### config.mk
export PLATFORM = asap7
export DESIGN_NAME = move_scheduler
export DESIGN_NICKNAME = d
export VERILOG_FILES = /design/src/rtl/othello_pkg.sv /design/src/rtl/dir_fit_check.sv /design/src/rtl/move_scheduler.sv
export SDC_FILE = /design/constraint.sdc
export NUM_CORES = 1
export LEC_CHECK = 0
export ABC_CLOCK_PERIOD_IN_PS = 520
export BUFFER_PORTS_ARGS = -buffer_cell BUFx2_ASAP7_75t_R
export CORE_ASPECT_RATIO = 0.7
export CORE_MARGIN = 1
export CORE_UTILIZATION = 50
export CORNER = BC
export DETAILED_ROUTE_END_ITERATION = 10
export PLACE_DENSITY_LB_ADDON = 0.15
export RECOVER_POWER = 25
export SETUP_SLACK_MARGIN = 5.0
export SYNTH_ARGS = -nofsm -noshare
export SYNTH_HDL_FRONTEND = slang
export SYNTH_SLANG_ARGS = --single-unit
### constraint.sdc
# times in ps, capacitances in fF
create_clock -name clock -period 520 [get_ports clock]
set_input_delay 52 -clock clock [delete_from_list [all_inputs] [get_ports clock]]
set_output_delay 52 -clock clock [all_outputs]
set_load 2 [all_outputs]
### src/rtl/othello_pkg.sv
// Shared types and constants for the move legality sequencer.
// Directions are indexed N, NE, E, SE, S, SW, W, NW.
package othello_pkg;

    typedef enum logic [2:0] {
        IDLE,
        CHECK,
        LOAD,
        RUN,
        NEXT,
        DONE
    } state_e;

    localparam int BOARD_DIM = 8;

    localparam logic [1:0] PLAYER_DATA [2] = '{2'b01, 2'b10};

    localparam logic signed [4:0] DIR_DY [8] = '{
        -5'sd1, -5'sd1, 5'sd0, 5'sd1, 5'sd1, 5'sd1, 5'sd0, -5'sd1
    };

    localparam logic signed [4:0] DIR_DX [8] = '{
        5'sd0, 5'sd1, 5'sd1, 5'sd1, 5'sd0, -5'sd1, -5'sd1, -5'sd1
    };

    localparam logic signed [4:0] DIR_STEP [8] = '{
        -5'sd8, -5'sd7, 5'sd1, 5'sd9, 5'sd8, 5'sd7, -5'sd1, -5'sd9
    };

endpackage

### src/rtl/dir_fit_check.sv
// Decides whether a capture run (opponent + closing cell) fits on the
// board in direction d, and supplies the address step for it.
module dir_fit_check
    import othello_pkg::*;
(
    input  logic [2:0] row_i,
    input  logic [2:0] col_i,
    input  logic [2:0] d_i,
    output logic       fit_o,
    output logic [4:0] step_o
);

    logic signed [4:0] r_end;
    logic signed [4:0] c_end;

    // Two cells out; on board exactly when the 5-bit result is 0..7.
    always_comb begin
        r_end  = $signed({2'b00, row_i}) + (DIR_DY[d_i] <<< 1);
        c_end  = $signed({2'b00, col_i}) + (DIR_DX[d_i] <<< 1);
        fit_o  = (r_end[4:3] == 2'b00) && (c_end[4:3] == 2'b00);
        step_o = DIR_STEP[d_i];
    end

endmodule

### src/rtl/move_scheduler.sv
// Walks the direction validator over all 8 directions of one candidate
// move and collects a capture mask, legal flag and timeout flag.
module move_scheduler
    import othello_pkg::*;
#(
    parameter int TIMEOUT = 15
) (
    input  logic       clock,
    input  logic       reset,
    input  logic       start,
    input  logic       abort,
    input  logic [5:0] addr_in,
    input  logic       player,
    input  logic       cell_empty,
    input  logic       v_dir_status,
    input  logic       v_done,
    output logic       v_ld,
    output logic       v_enable,
    output logic [6:0] v_addr,
    output logic [4:0] v_step,
    output logic       v_player,
    output logic       busy_o,
    output logic       done_o,
    output logic       legal_o,
    output logic [7:0] dir_mask_o,
    output logic       timeout_o
);

    localparam int CW = (TIMEOUT > 1) ? $clog2(TIMEOUT) : 1;

    state_e        state_q, state_d;
    logic [2:0]    d_q, d_d;
    logic [5:0]    addr_q, addr_d;
    logic          player_q, player_d;
    logic [7:0]    mask_q, mask_d;
    logic          legal_q, legal_d;
    logic          to_q, to_d;
    logic [CW-1:0] cnt_q, cnt_d;

    logic          fit;
    logic [4:0]    step;

    dir_fit_check u_fit (
        .row_i  (addr_q[5:3]),
        .col_i  (addr_q[2:0]),
        .d_i    (d_q),
        .fit_o  (fit),
        .step_o (step)
    );

    always_ff @(posedge clock or negedge reset) begin
        if (!reset) begin
            state_q  <= IDLE;
            d_q      <= '0;
            addr_q   <= '0;
            player_q <= 1'b0;
            mask_q   <= '0;
            legal_q  <= 1'b0;
            to_q     <= 1'b0;
            cnt_q    <= '0;
        end else begin
            state_q  <= state_d;
            d_q      <= d_d;
            addr_q   <= addr_d;
            player_q <= player_d;
            mask_q   <= mask_d;
            legal_q  <= legal_d;
            to_q     <= to_d;
            cnt_q    <= cnt_d;
        end
    end

    always_comb begin
        state_d  = state_q;
        d_d      = d_q;
        addr_d   = addr_q;
        player_d = player_q;
        mask_d   = mask_q;
        legal_d  = legal_q;
        to_d     = to_q;
        cnt_d    = cnt_q;
        // Abort freezes all results; only the state returns to IDLE.
        if (abort) begin
            state_d = IDLE;
        end else begin
            unique case (state_q)
                IDLE: begin
                    if (start) begin
                        addr_d   = addr_in;
                        player_d = player;
                        mask_d   = '0;
                        legal_d  = 1'b0;
                        to_d     = 1'b0;
                        d_d      = '0;
                        state_d  = cell_empty ? CHECK : DONE;
                    end
                end
                CHECK: begin
                    if (fit) begin
                        state_d = LOAD;
                    end else begin
                        mask_d[d_q] = 1'b0;
                        state_d     = NEXT;
                    end
                end
                LOAD: begin
                    cnt_d   = '0;
                    state_d = RUN;
                end
                RUN: begin
                    cnt_d = cnt_q + CW'(1);
                    if (v_done) begin
                        mask_d[d_q] = v_dir_status;
                        state_d     = NEXT;
                    end else if (cnt_q == CW'(TIMEOUT - 1)) begin
                        mask_d[d_q] = 1'b0;
                        to_d        = 1'b1;
                        state_d     = NEXT;
                    end
                end
                NEXT: begin
                    if (d_q == 3'd7) begin
                        legal_d = |mask_q;
                        state_d = DONE;
                    end else begin
                        d_d     = d_q + 3'd1;
                        state_d = CHECK;
                    end
                end
                DONE: begin
                    state_d = IDLE;
                end
                default: begin
                    state_d = IDLE;
                end
            endcase
        end
    end

    assign v_ld       = (state_q == LOAD) && !abort;
    assign v_enable   = (state_q == RUN) && !abort;
    assign v_addr     = {1'b0, addr_q};
    assign v_step     = (state_q == LOAD || state_q == RUN) ? step : 5'd0;
    assign v_player   = player_q;
    assign busy_o     = (state_q != IDLE);
    assign done_o     = (state_q == DONE) && !abort;
    assign legal_o    = legal_q;
    assign dir_mask_o = mask_q;
    assign timeout_o  = to_q;

endmodule
After elaboration in Yosys (flattened, before gate mapping):

Memories as Yosys holds them, arrays and structs flattened.
Cells that the tools add are included.

* flip-flop bits (word level): 27
* bits in read-only memories: 120
* bits of input ports: 14
* output and inout port bits: 27
* logic and storage cells: 94
* memories: 3

* $add $sub $neg: 4
* magnitude comparators: 3
* eq/ne operators: 16
* multiplexer cells: 33
* bitwise operators: 4
* reductions and logical operators: 23

Memory list
* (name not given): depth 8, bits a word 5, rd ports 1, clocked after memory_dff 0, wr ports 0, RTL line dir_fit_check.sv:19 `c_end = $signed({2'b00, col_i}) + (DIR_DX[d_i] <<< 1);`
* (name not given): depth 8, bits a word 5, rd ports 1, clocked after memory_dff 0, wr ports 0, RTL line dir_fit_check.sv:21 `step_o = DIR_STEP[d_i];`
* (name not given): depth 8, bits a word 5, rd ports 1, clocked after memory_dff 0, wr ports 0, RTL line dir_fit_check.sv:18 `r_end = $signed({2'b00, row_i}) + (DIR_DY[d_i] <<< 1);`

Operators with widths (count)
* 8-bit two-way mux: 4
* 3-bit two-way mux: 9
* 8-bit one-hot mux with 3 select lines: 1
* 4-bit two-way mux: 4
* 5-bit two-way mux: 3
* 3-bit one-hot mux with 5 select lines: 1
* 2-bit != test, second input constant: 6
* 4-bit by 5-bit adder with 5-bit output: 2
* 5-bit AND reduction: 2
* 3-bit == test, second input constant: 3
* 8-bit AND: 1
* 8-bit bitwise mux: 1
* 8-bit inverter: 1
* 4-bit one-hot mux with 2 select lines: 1
* 4-bit AND reduction: 2
* 8-bit OR reduction: 1
* 3-bit by 2-bit == test with 1-bit output, second input constant: 2
* 3-bit != test, second input constant: 2
* 3-bit one-hot mux with 2 select lines: 1
* 2-bit nonzero test: 3
* 3-bit nonzero test: 2
* 1-bit logical AND: 5
* 1-bit two-way mux: 5
* 4-bit by 1-bit adder with 4-bit output, second input constant: 1
* 17 further kinds: 20

Logic depth before layout (Yosys ltp):

Gate-level depths: netlist (run 1).

* word-level depth: 10
* mapped depth: 8
* depth with buffers taken out: 6

Modules after synthesis:

A second synthesis (run 1) with hierarchy kept.

* cells, all modules: 204
* area, all modules: 26.142 um^2

Modules (own cells, without submodules)
* move_scheduler: times used 1, cells each 182, area each 24.057 um^2, sequential area each 10.235 um^2
* dir_fit_check: times used 1, cells each 22, area each 2.085 um^2, sequential area each 0.000 um^2

Worst setup path before layout (run 1):

OpenSTA, ideal clock, no wires.

* path kind: reg-to-reg
* start point: register state_q[1]
* end point: register mask_q[2] (netlist: dir_mask_o[2])
* setup time: 14.8 ps
* data arrival time: 180.0 ps
* data required time: 505.2 ps
* path slack: 325.1 ps
* cell stages (with the launch flop): 8
* path buffers: 1
* period minus slack after synthesis: 194.9 ps
* cell sequence: DFFASRHQNx1 -> AND2x4 -> AND3x2 -> OR4x1 -> AO21x1 -> BUFx6f -> NOR3x2 -> AO22x1

* longest elaborated chain between the ends: 3
* elaborated cells between the ends (all ways): 9
* those cells by class: eq/ne (5); mux (1); reduce/logical (3)

Ends and longest elaborated chain
* start: declaration: RTL line move_scheduler.sv:31 `state_e state_q, state_d;`
* start signal: assignment: RTL line move_scheduler.sv:62 `state_q <= state_d;`
* 3-bit by 2-bit == test with 1-bit output, or another cell as far along: RTL line move_scheduler.sv:86 `unique case (state_q)`
* 3-bit != test (no line), or another cell as far along
* 5-bit AND reduction (no line)
* end signal: assignment: RTL line move_scheduler.sv:66 `mask_q <= mask_d;`
* end: declaration: RTL line move_scheduler.sv:35 `logic [7:0] mask_q, mask_d;`

Several ways; a longest one is shown, not always the timed one.
A chain may end at the register's enable or synchronous reset.

Worst setup path in the final report (run 1):

* start point: register d_q[1]
* end point: output v_step[3]

* longest elaborated chain between the ends: 5

Ends and longest elaborated chain
* start: declaration: RTL line move_scheduler.sv:32 `logic [2:0] d_q, d_d;`
* start signal: assignment: RTL line move_scheduler.sv:54 `d_q <= '0;`
* start signal: assignment: RTL line move_scheduler.sv:63 `d_q <= d_d;`
* 3-bit inverter with 4-bit output (implied by the code): RTL line dir_fit_check.sv:21
* memory 8 x 5 bit
* 5-bit two-way mux (implied by the code) (2 in series): RTL line dir_fit_check.sv:21
* 5-bit two-way mux: RTL line move_scheduler.sv:143 `assign v_step = (state_q == LOAD || state_q == RUN) ? step : 5'd0;`
* end: declaration: RTL line move_scheduler.sv:20 `output logic [4:0] v_step,`

No other way between the ends. The select of a mux whose other input is x is not followed.

==> results.txt, run 1 <==
- Placer's final routability congestion estimate: ~0.52
* Port buffer count: 39
- Antenna diode count: 0
- Setup total negative slack on the finished layout was measured at 0 ps.
- Post-CTS clock slew at the launch and capture registers of the worst setup and hold paths: ~35 ps
* Startpoint kind of the worst setup timing path: register
- For this design, the sink count on the clock tree is 27.
* Sequential area share after synthesis: 0.3982
* Total standard cell area after synthesis: between 20 and 30 um^2
- Entering global routing, the biggest net connects 28 pins.
- In the routed design, unresolved DRC markers number 0.
- Number of hold violations in the final report: 0
- The count of final max-slew check failures is 0.
* Worst Hold Class: in2async
- Fill cells in the final layout number 282.
- Synthesis produced just over 200 cells.
- The detailed router put a total of roughly 210 um of wire on M2.
- From bottom edge to top edge, the die measures between 7 and 8 um.
* Buffer count from post-CTS setup fixing: 0
- Num ports: 41
- Maximum operating frequency: about 3700 MHz
* Buffer levels on the longest clock path: 2
- Detailed routing placed a total of roughly 210 um of wire on M3.
- Post-detail-place hpwl: 393.2 um
- For this design, the CTS-stage hold fixing added 0 buffers.
- Internal reg-to-reg setup slack: ~260 ps
* Core Footprint: a little under 50 um^2
- First-pass GRT wire length: 828 um
- Total power after layout: approximately 310 uW
- In the final layout, flip-flops and latches occupy between 10 and 15 um^2.
- For this configuration, the core starts out at a cell density of 0.5314.
* Most frequent cell on the critical path: INVx1
- Max-cap violations in this run came to 0.
- In this run, the number of DRC markers left after iteration 0 of detailed routing was 27.
* Destination of the critical timing path: v_step[3]
* Die Wd: around 11 um
- Synth warn: 1
- At the worst endpoint, the arrival time is 218 ps.
- Area used by multi-input combinational logic: ~13 um^2
- On the worst path, the slowest cell contributes a delay of slightly below 80 ps.
* Status: finished, final reports clean
* Clock tree from TritonCTS: done
- The floorplan step defined a die boundary enclosing 84.53 um^2.
* Transition time at the pin with the least slew margin: roughly 85 ps
- Capturing point of the worst reg2reg path: dir_mask_o[3]
- The analysis attributes to cell leakage a power of about 15 nW.
* Unrepaired setup endpoints after global routing: no
* Max Fanout on Critical Path: 11
- Worst slew margin relative to its limit: 0.7334
* DRT Pass-1 Iters: 2
- Clock tree synthesis selected as its root buffer the cell BUFx2.
- Gates resized during post-CTS repair numbered 0.
- DR vias: 1963
- Total clock buffers created by CTS: 3
- Critical path origin: d_q[1]
- The worst path needs roughly 270 ps of the cycle, external delays included.
* Required time at the endpoint of the critical path: around 470 ps
- Area added between synthesis and finish: 16.96%
- Dividing the final minimum period by the clock period gives 0.5191.
- Slowest CP cell: DFFASRHQNx1
* Number of synthesized register bits: 27
- The worst register-to-register path begins at d_q[2].
- Cell Chain, Critical Path: INVx1, AND3x1, INVx1, OA211x2, BUFx2
- Hold timing on the final database bottoms out at a slack of 19.80 ps.
- Number of nets with antenna violations after detailed routing: 0
* Reg2reg path depth: 6
* Clock latency reported for the late side of the worst-skew pair: ~40 ps
- Each instance of the synthesized netlist takes up on average between 0.1 and 0.15 um^2.
- Final Skew: 4.046 ps
* Gr usage total: 0.07508
- CP Capture Type: output port
* Ratio of cells with drive above 1 in the final layout: 0.2977
- Critical path start-end classification: reg2out
- The routed design has 498 um of wire.
- Total congestion overflow: 0
- The net count of the finished layout is approximately 280.
- After floorplanning, the core was divided into 21 placement rows.
- Setup violations remaining at the end of the flow were counted as 0.
- IR analysis of the VDD net gives a maximum drop of roughly 3100 uV.
- Routed length on M4: between 60 and 70 um
* Via count of the first global-routing pass: between 1.5k and 2k
- H-tree depth: 1
* Routed length per placed instance: 1.638 um
- Power Density: roughly 10000 nW/um^2
* Via count normalized by instance count: ~6.5
- Count of different cell masters after synthesis: 32
==> kinds of logic after synthesis <==
kind of cell | Yosys count | share of synthesized area
and+or+nand+nor | 79 | 0.2910
AOI/OAI and AO/OA | 49 | 0.2002
buffers and inverters | 48 | 0.1072
DFF | 27 | 0.3982
other | 2 | 0.003403
==> power breakdown <==
part	switching (mW)	internal (mW)	leakage (nW)
Combinational	0.0793	0.0758	12.3
Sequential	0.0324	0.0852	2.88
Clock	0.0250	0.00935	0.196
==> layout by cell type, fill, tap and decap left out, drive strengths merged, types with 10 or more instances in the layout <==
cell type / Yosys / routed
BUF: 12 / 42
INV: 36 / 37
DFFASRHQN: 27 / 27
TIEHI: 1 / 27
AO21: 19 / 19
OR3: 15 / 15
NOR2: 15 / 15
AND3: 13 / 13
AND2: 13 / 13
NAND2: 10 / 10
==> Yosys cell counts, drive strengths merged <==
cell        n  area share
OR5         1      0.0045
TIELO       1      0.0017
NAND2      10       0.034
INV        36       0.062
AO32        6       0.027
OAI21       4       0.018
OA21        8       0.032
AOI21       2      0.0091
AND2       13       0.047
OR3        15       0.051
AND3       13       0.045
AO22        5       0.026
AO21       19       0.065
TIEHI       1      0.0017
AND4        2      0.0079
NOR2       15       0.056
NOR3        1       0.011
OAI22       1      0.0057
OR4         5       0.020
DFFASRHQN  27        0.40
OA211       4       0.018
AND5        1      0.0045
BUF        12       0.045
OR2         3       0.010
==> sequential cells by signal (all words and copies together), names as in the netlist <==
| register | cells |
|---|---|
| state_q | 3 |
| v_player | 1 |
| d_q | 3 |
| cnt_q | 4 |
| addr_q | 6 |
| timeout_o | 1 |
| dir_mask_o | 8 |
| legal_o | 1 |
==> worst min-delay path by stage <==
stage | start | endpoint | slack (ps) | cells after the start
finish | reset | cnt_q[0] | 20 | 1
global route | player | v_player | 18 | 2
CTS | addr_in[3] | addr_q[3] | 20 | 2
detailed placement | timeout_o | timeout_o | 40 | 1
global placement | timeout_o | timeout_o | 40 | 1
floorplan | reset | addr_q[0] | 35 | 0
==> final cells by class <==
type | instances | share of cell area
repair buffers | 39 | 0.09457
multi-input cells | 128 | 0.4200
inverters | 36 | 0.05335
clock inverters | 1 | 0.002910
tie cells | 28 | 0.04074
well taps | 42 | 0.04074
clock buffers | 3 | 0.007274
flip-flops and latches | 27 | 0.3404
==> critical path, delay by kind of cell, from the launching register on <==
family	cells	cell delay [ps]
simple gates	1	24
compound gates	1	26
flops	1	77
buf+inv	3	50
==> per-layer routing <==
layer  part of all wire  GRT usage  vias up
M1                    -          -      769
M2                 0.42     0.1920     1033
M3                 0.42     0.1277      138
M4                 0.13    0.03443       23
M5                0.028    0.01876        0
M6                    0          0        0
M7                    0          0        -
==> per-stage QoR <==
stage               instance area (um^2)  worst slack, ps  std cells  utilization
floorplan                          26.84            325.1        231            -
global placement                   29.76            271.7        300       0.6151
detailed placement                 29.76            266.3        300       0.6151
CTS                                30.06            248.4        304       0.6215
global route                       30.06            240.9        304       0.6215
finish                             30.06            250.1        304       0.6215
Note: power is estimated with default switching activity, not from simulation.
==> inputs of run 2 (changes only) <==
Settings changed: ABC_CLOCK_PERIOD_IN_PS 520 to 280.
Clock period 520 ps to 280 ps, I/O delays scaled along.
==> results.txt, run 2 (synthesis gave the netlist of run 1 again) <==
* Transition time at the pin with the least slew margin: slightly above 90 ps
- Routability-driven placement finished with a final weighted congestion of between 0.5 and 0.6.
* Via count of the first global-routing pass: between 1.5k and 2k
- Post-CTS clock slew at the launch and capture registers of the worst setup and hold paths: around 30 ps
- Max Fanout on Critical Path: 11
* Routed length per placed instance: between 1.5 and 2 um
- Max-capacitance violation count: 0
* Post-route standard cell area excluding fillers: ~31 um^2
* Number of nets in the final layout: ~290
- Routed length on M4: approximately 69 um
- The die is between 7 and 8 um tall.
- In this run the cell area measured after placement is roughly 30 um^2.
- The setup path with the least slack is of type reg2out.
* Largest net degree at the start of global routing: 28
- For the final routed database, the setup TNS stands at 0 ps.
- Most frequent standard cell in the layout excluding fill and tap cells: BUFx2
- Buffer levels on the longest clock path: 2
- Sequential cell area in the final layout: between 10 and 15 um^2
- After detailed routing, the wire length on M2 is around 230 um.
- Wire length on M3: between 200 and 250 um
- From left edge to right edge, the die measures between 10 and 15 um.
- Core Footprint: approximately 48 um^2
* Total power after layout: ~580 uW
- Ratio of cells with drive above 1 in the final layout: 0.3285
* CP Capture Type: output port
- At the end of the flow the core is filled with cells to 0.6404.
- Number of inserted filler cells in the final layout: around 300
- Number of core rows: 21
- The min-delay analysis places its worst path in the category in2async.
- Once the clock tree was built, the setup fixing pass inserted 0 buffers.
- For this design the ratio of total power to cell area is approximately 19000 nW/um^2.
- Total routed wirelength: between 500 and 600 um
- Unrepaired setup endpoints after global routing: no
* Max FFs per register: 8
- IR analysis of the VDD net gives a maximum drop of about 5000 uV.
* Starting DRC count in detailed routing: 56
- Num ports: 41
* DR vias: slightly above 2k
- Total Die Area: between 80 and 90 um^2
- Post-cts sizing count: 0
* Reg2reg path depth: 6
* Area used by multi-input combinational logic: ~13 um^2
- Worst slack after detailed placement: 49.17 ps
- Worst slew margin relative to its limit: 0.7084
* DRT Pass-1 Iters: 3
- In this run, post-CTS hold repair placed 8 buffers.
- Dividing the final minimum period by the clock period gives 0.8618.
- The flow ran to the end, and the final reports show no timing, DRC or antenna violations.
- Required time at the endpoint of the critical path: 252 ps
- Area added between synthesis and finish: 20.53%
- In this run the number of H-tree levels came out at 1.
- Startpoint kind of the worst setup timing path: register
- Clock latency reported for the late side of the worst-skew pair: 38 ps
* Maximum operating frequency: 4144 MHz
* Total clock buffers created by CTS: 3
- Number of hold violations in the final report: 0
* Final setup violation count: 0
* Via count normalized by instance count: about 6.5
- Total congestion overflow: 0
- The library cells used most frequently in the layout, excluding fill and tap cells, are BUFx2 (51), INVx1 (34), DFFASRHQNx1 (27), TIEHIx1 (27), AO21x1 (19).
- Counting every sink on the clock net gives 27.
* Number of remaining DRC errors: 0
- Final Skew: ~4 ps
- Final worst setup slack: slightly below 40 ps
- The first global-routing pass estimated between 800 and 900 um of wire.
- Port buffer count: 39
- The number of antenna diodes in the final layout is 0.
- Once detailed placement completed, the half-perimeter wirelength came to around 420 um.
- The count of final max-slew check failures came to 0.
- Subtracting the final worst setup slack from the clock period gives between 200 and 250 ps.
* Leakage power: roughly 16 nW
* Clock root buffer master: BUFx2
- Clock tree from TritonCTS: done
- Gr usage total: 0.07704
- Initial core utilization: 0.5314
- The count of nets left with antenna violations once routing finished came out at 0.
- Arrival time at the worst endpoint: 213 ps
-- run 2: changes by cell type in the layout (fill, tap and decap cells not counted), sizes merged --
cell  change
INV       -1
BUF      +13
-- run 2: worst paths after layout --
kind | from | end | slack [ps]
max in group asynchronous | reset | state_q[2] | 246
max reg2reg | d_q[1] | dir_mask_o[3] | 44
min in group clock | v_done | timeout_o | 9
min reg2reg | timeout_o | timeout_o | 41
max | d_q[1] | v_step[3] | 39
min | reset | timeout_o | 8
-- run 2: metal layers --
metal,vias up,GRT usage,share of wire
M1,793,-,-
M2,1087,0.2116,0.43
M3,147,0.1248,0.41
M4,20,0.03061,0.13
M5,0,0.01579,0.027
M6,0,0,0
M7,-,0,0
-- run 2: through the flow --
step                cells  hold WS [ps]
floorplan             231         11.10
global placement      304         39.82
detailed placement    304         40.16
CTS                   316         7.105
global route          316         6.217
finish                316         7.786
-- run 2: final cells by class --
| type | instances | share of cell area |
|---|---|---|
| clock buffer | 4 | 0.009412 |
| inverter | 36 | 0.05176 |
| multi-input combinational | 128 | 0.4075 |
| sequential | 27 | 0.3304 |
| tap | 42 | 0.03953 |
| tie | 28 | 0.03953 |
| timing repair buffer | 51 | 0.1219 |
-- run 2: report_power, final --
part           switching [mW]  total (mW)  internal (mW)
Combinational           0.160       0.308          0.148
Sequential             0.0499       0.208          0.158
Clock                  0.0423      0.0616         0.0193
Total                   0.253       0.578          0.325
-- run 2: critical path: stages (launching register included) --
cell and delay, ps:
DFFASRHQNx1 76, INVx1 25, AND3x1 26, INVx1 8, OA211x2 25, BUFx2 16
==> inputs of run 3 (changes only) <==
Settings changed: GPL_TIMING_DRIVEN set to 0.
==> results.txt, run 3 (synthesis gave the netlist of run 1 again) <==
- Gr usage total: 0.07592
- Number of core rows: 21
- DR vias: ~2.1k
- Required time at the endpoint of the critical path: approximately 250 ps
- Of the total power, the share spent switching nets is 0.4189.
* Clock latency reported for the late side of the worst-skew pair: roughly 39 ps
- Status: finished, final reports clean
- Number of inserted filler cells in the final layout: approximately 290
* Num ports: 41
- The detail route stage leaves a number of antenna-violating nets equal to 0.
- For this configuration, the core starts out at a cell density of 0.5314.
* CP Capture Type: output port
* Count of hold-fix buffers inserted at cts: 8
- The final hold violation count is 0.
- At the end of routability-driven placement, the weighted congestion stood at 0.5407.
- Final max-slew violation count: 0
- Highest metal layer used by the detailed router: M5
- Startpoint kind of the worst setup timing path: register
- After clock tree synthesis, the clock-pin slew on the worst setup and hold paths is between 30 and 40 ps.
- Die Y-Extent: ~8 um
* Final Skew: ~4.6 ps
- Most frequent standard cell in the layout excluding fill and tap cells: BUFx2
- Post-detail-place hpwl: 408.5 um
* Arrival time at the worst endpoint: slightly below 200 ps
* Total congestion overflow: 0
- Transition time at the pin with the least slew margin: 88.15 ps
* Number of nets in the final layout: slightly below 300
- Final worst setup slack: approximately 55 ps
- Part of the total power dissipated in sequential elements: 0.319
* Area added between synthesis and finish: 23.99%
- Clock root buffer master: BUFx2
- Worst slack on hold paths: ~4.7 ps
* Port buffer count: 38
* Worst Hold Class: in2reg
- Timing would allow up to approximately 4400 MHz.
- Counting I/O delays and the setup requirement, the final critical path takes approximately 230 ps.
- Worst slack after detailed placement: between 70 and 80 ps
* H-tree depth: 1
* Total power after layout: roughly 600 uW
* Antenna diode count: 0
- From left edge to right edge, the die measures about 11 um.
- Ratio of cells with drive above 1 in the final layout: 0.3452
- The first global-routing pass estimated 848 um of wire.
* Total Die Area: around 85 um^2
- Cell internal power was estimated by the tool at about 360 uW.
* Combinational share of power: 0.545
* Clock tree sinks: 27
- Across the run, the number of max-cap violations was 0.
* Power Density: just under 20000 nW/um^2
- Largest net degree at the start of global routing: 28
* Final standard cell utilization of the core: 0.6588
- Max FFs per register: 8
* Clock tree from TritonCTS: done
* Routed length per placed instance: 1.619 um
- After detailed routing, the wire length on M2 is 197 um.
- Worst slew margin relative to its limit: 0.7245
- Worst hold stages: 3
- The critical path is of the reg2out type.
* Number of remaining DRC errors: 0
* Reg2reg path depth: 7
- Counting the buffers created by CTS gives 3.
- Post-cts sizing count: 0
* Via count of the first global-routing pass: between 1.5k and 2k
- Net Sw Power: around 260 uW
- Counting along the longest clock path gives a buffer depth of 2.
- In this run the standard cell core region covers a little under 50 um^2.
- Of all nets on the critical path, the largest fanout is 10.
* Summed negative setup slack over all endpoints: 0 ps
- Most frequent cells in the layout: BUFx2 (56), INVx1 (34), DFFASRHQNx1 (27), TIEHIx1 (27), AO21x1 (19)
- Final setup violation count: 0
- Via count normalized by instance count: 6.418
- After the first detailed-routing iteration, the DRC count stood at 47.
* Buffer count from post-CTS setup fixing: 0
- Dividing the final minimum period by the clock period gives 0.8047.
- VDD sags by at most 6518 uV.
- DRT Pass-1 Iters: 3
- Summed over all layers, the routed wires come to 523 um.
* Routed length on M4: roughly 75 um
- In this run the static leakage power is 17.26 nW.
- Clock network fraction of design power: 0.135
- Unrepaired setup endpoints after global routing: no
- Wire length on M3: between 200 and 250 um
[run 3: cell types whose count changed in the layout (fill, tap and decap cells not counted), sizes merged]
cell / previous run / this run
BUF: 55 / 62
[run 3: layout make-up]
cell class	count	area, um^2	share of cell area
Sequential cell	27	10.24	0.3211
Clock buffer	4	0.4520	0.01418
Multi-Input combinational cell	128	12.63	0.3962
Inverter	36	1.604	0.05032
Tap cell	42	1.225	0.03843
Timing Repair Buffer	46	3.353	0.1052
Buffer	12	1.152	0.03614
Tie cell	28	1.225	0.03843
[run 3: metrics by stage]
stage	cells	area, um^2
final	323	31.87
after global placement	311	30.84
after detailed placement	311	30.84
after global routing	323	31.87
after CTS	323	31.87
after floorplan	231	26.84
[run 3: power groups by stage]
stage	sequential, mW	combinational [mW]	clock (mW)
after floorplan	0.196	0.276	0
after global placement	0.200	0.331	0
after detailed placement	0.200	0.333	0
after CTS	0.197	0.336	0.0833
after global routing	0.200	0.351	0.0862
final	0.197	0.337	0.0836
[run 3: path summary, 6_finish.rpt]
check	end	slack, ps	startpoint
min in group asynchronous	cnt_q[0]	6	reset
max	v_step[3]	55	d_q[1]
min	timeout_o	5	v_done
max in group asynchronous	cnt_q[2]	249	reset
min reg2reg	timeout_o	41	timeout_o
max reg2reg	dir_mask_o[7]	67	state_q[1]
[run 3: layer usage]
layer  vias to the layer above  GRT usage
M1                         807          -
M4                          25    0.03778
M6                           0          0
M3                         149     0.1361
M7                           -          0
M5                           0    0.01382
M2                        1092     0.1876
[run 3: critical path, stage by stage (launching register included)]
cell         delay [ps]
DFFASRHQNx1          51
BUFx6f               20
INVx1                14
AND3x1               22
INVx1                 8
OA211x2              26
BUFx2                16
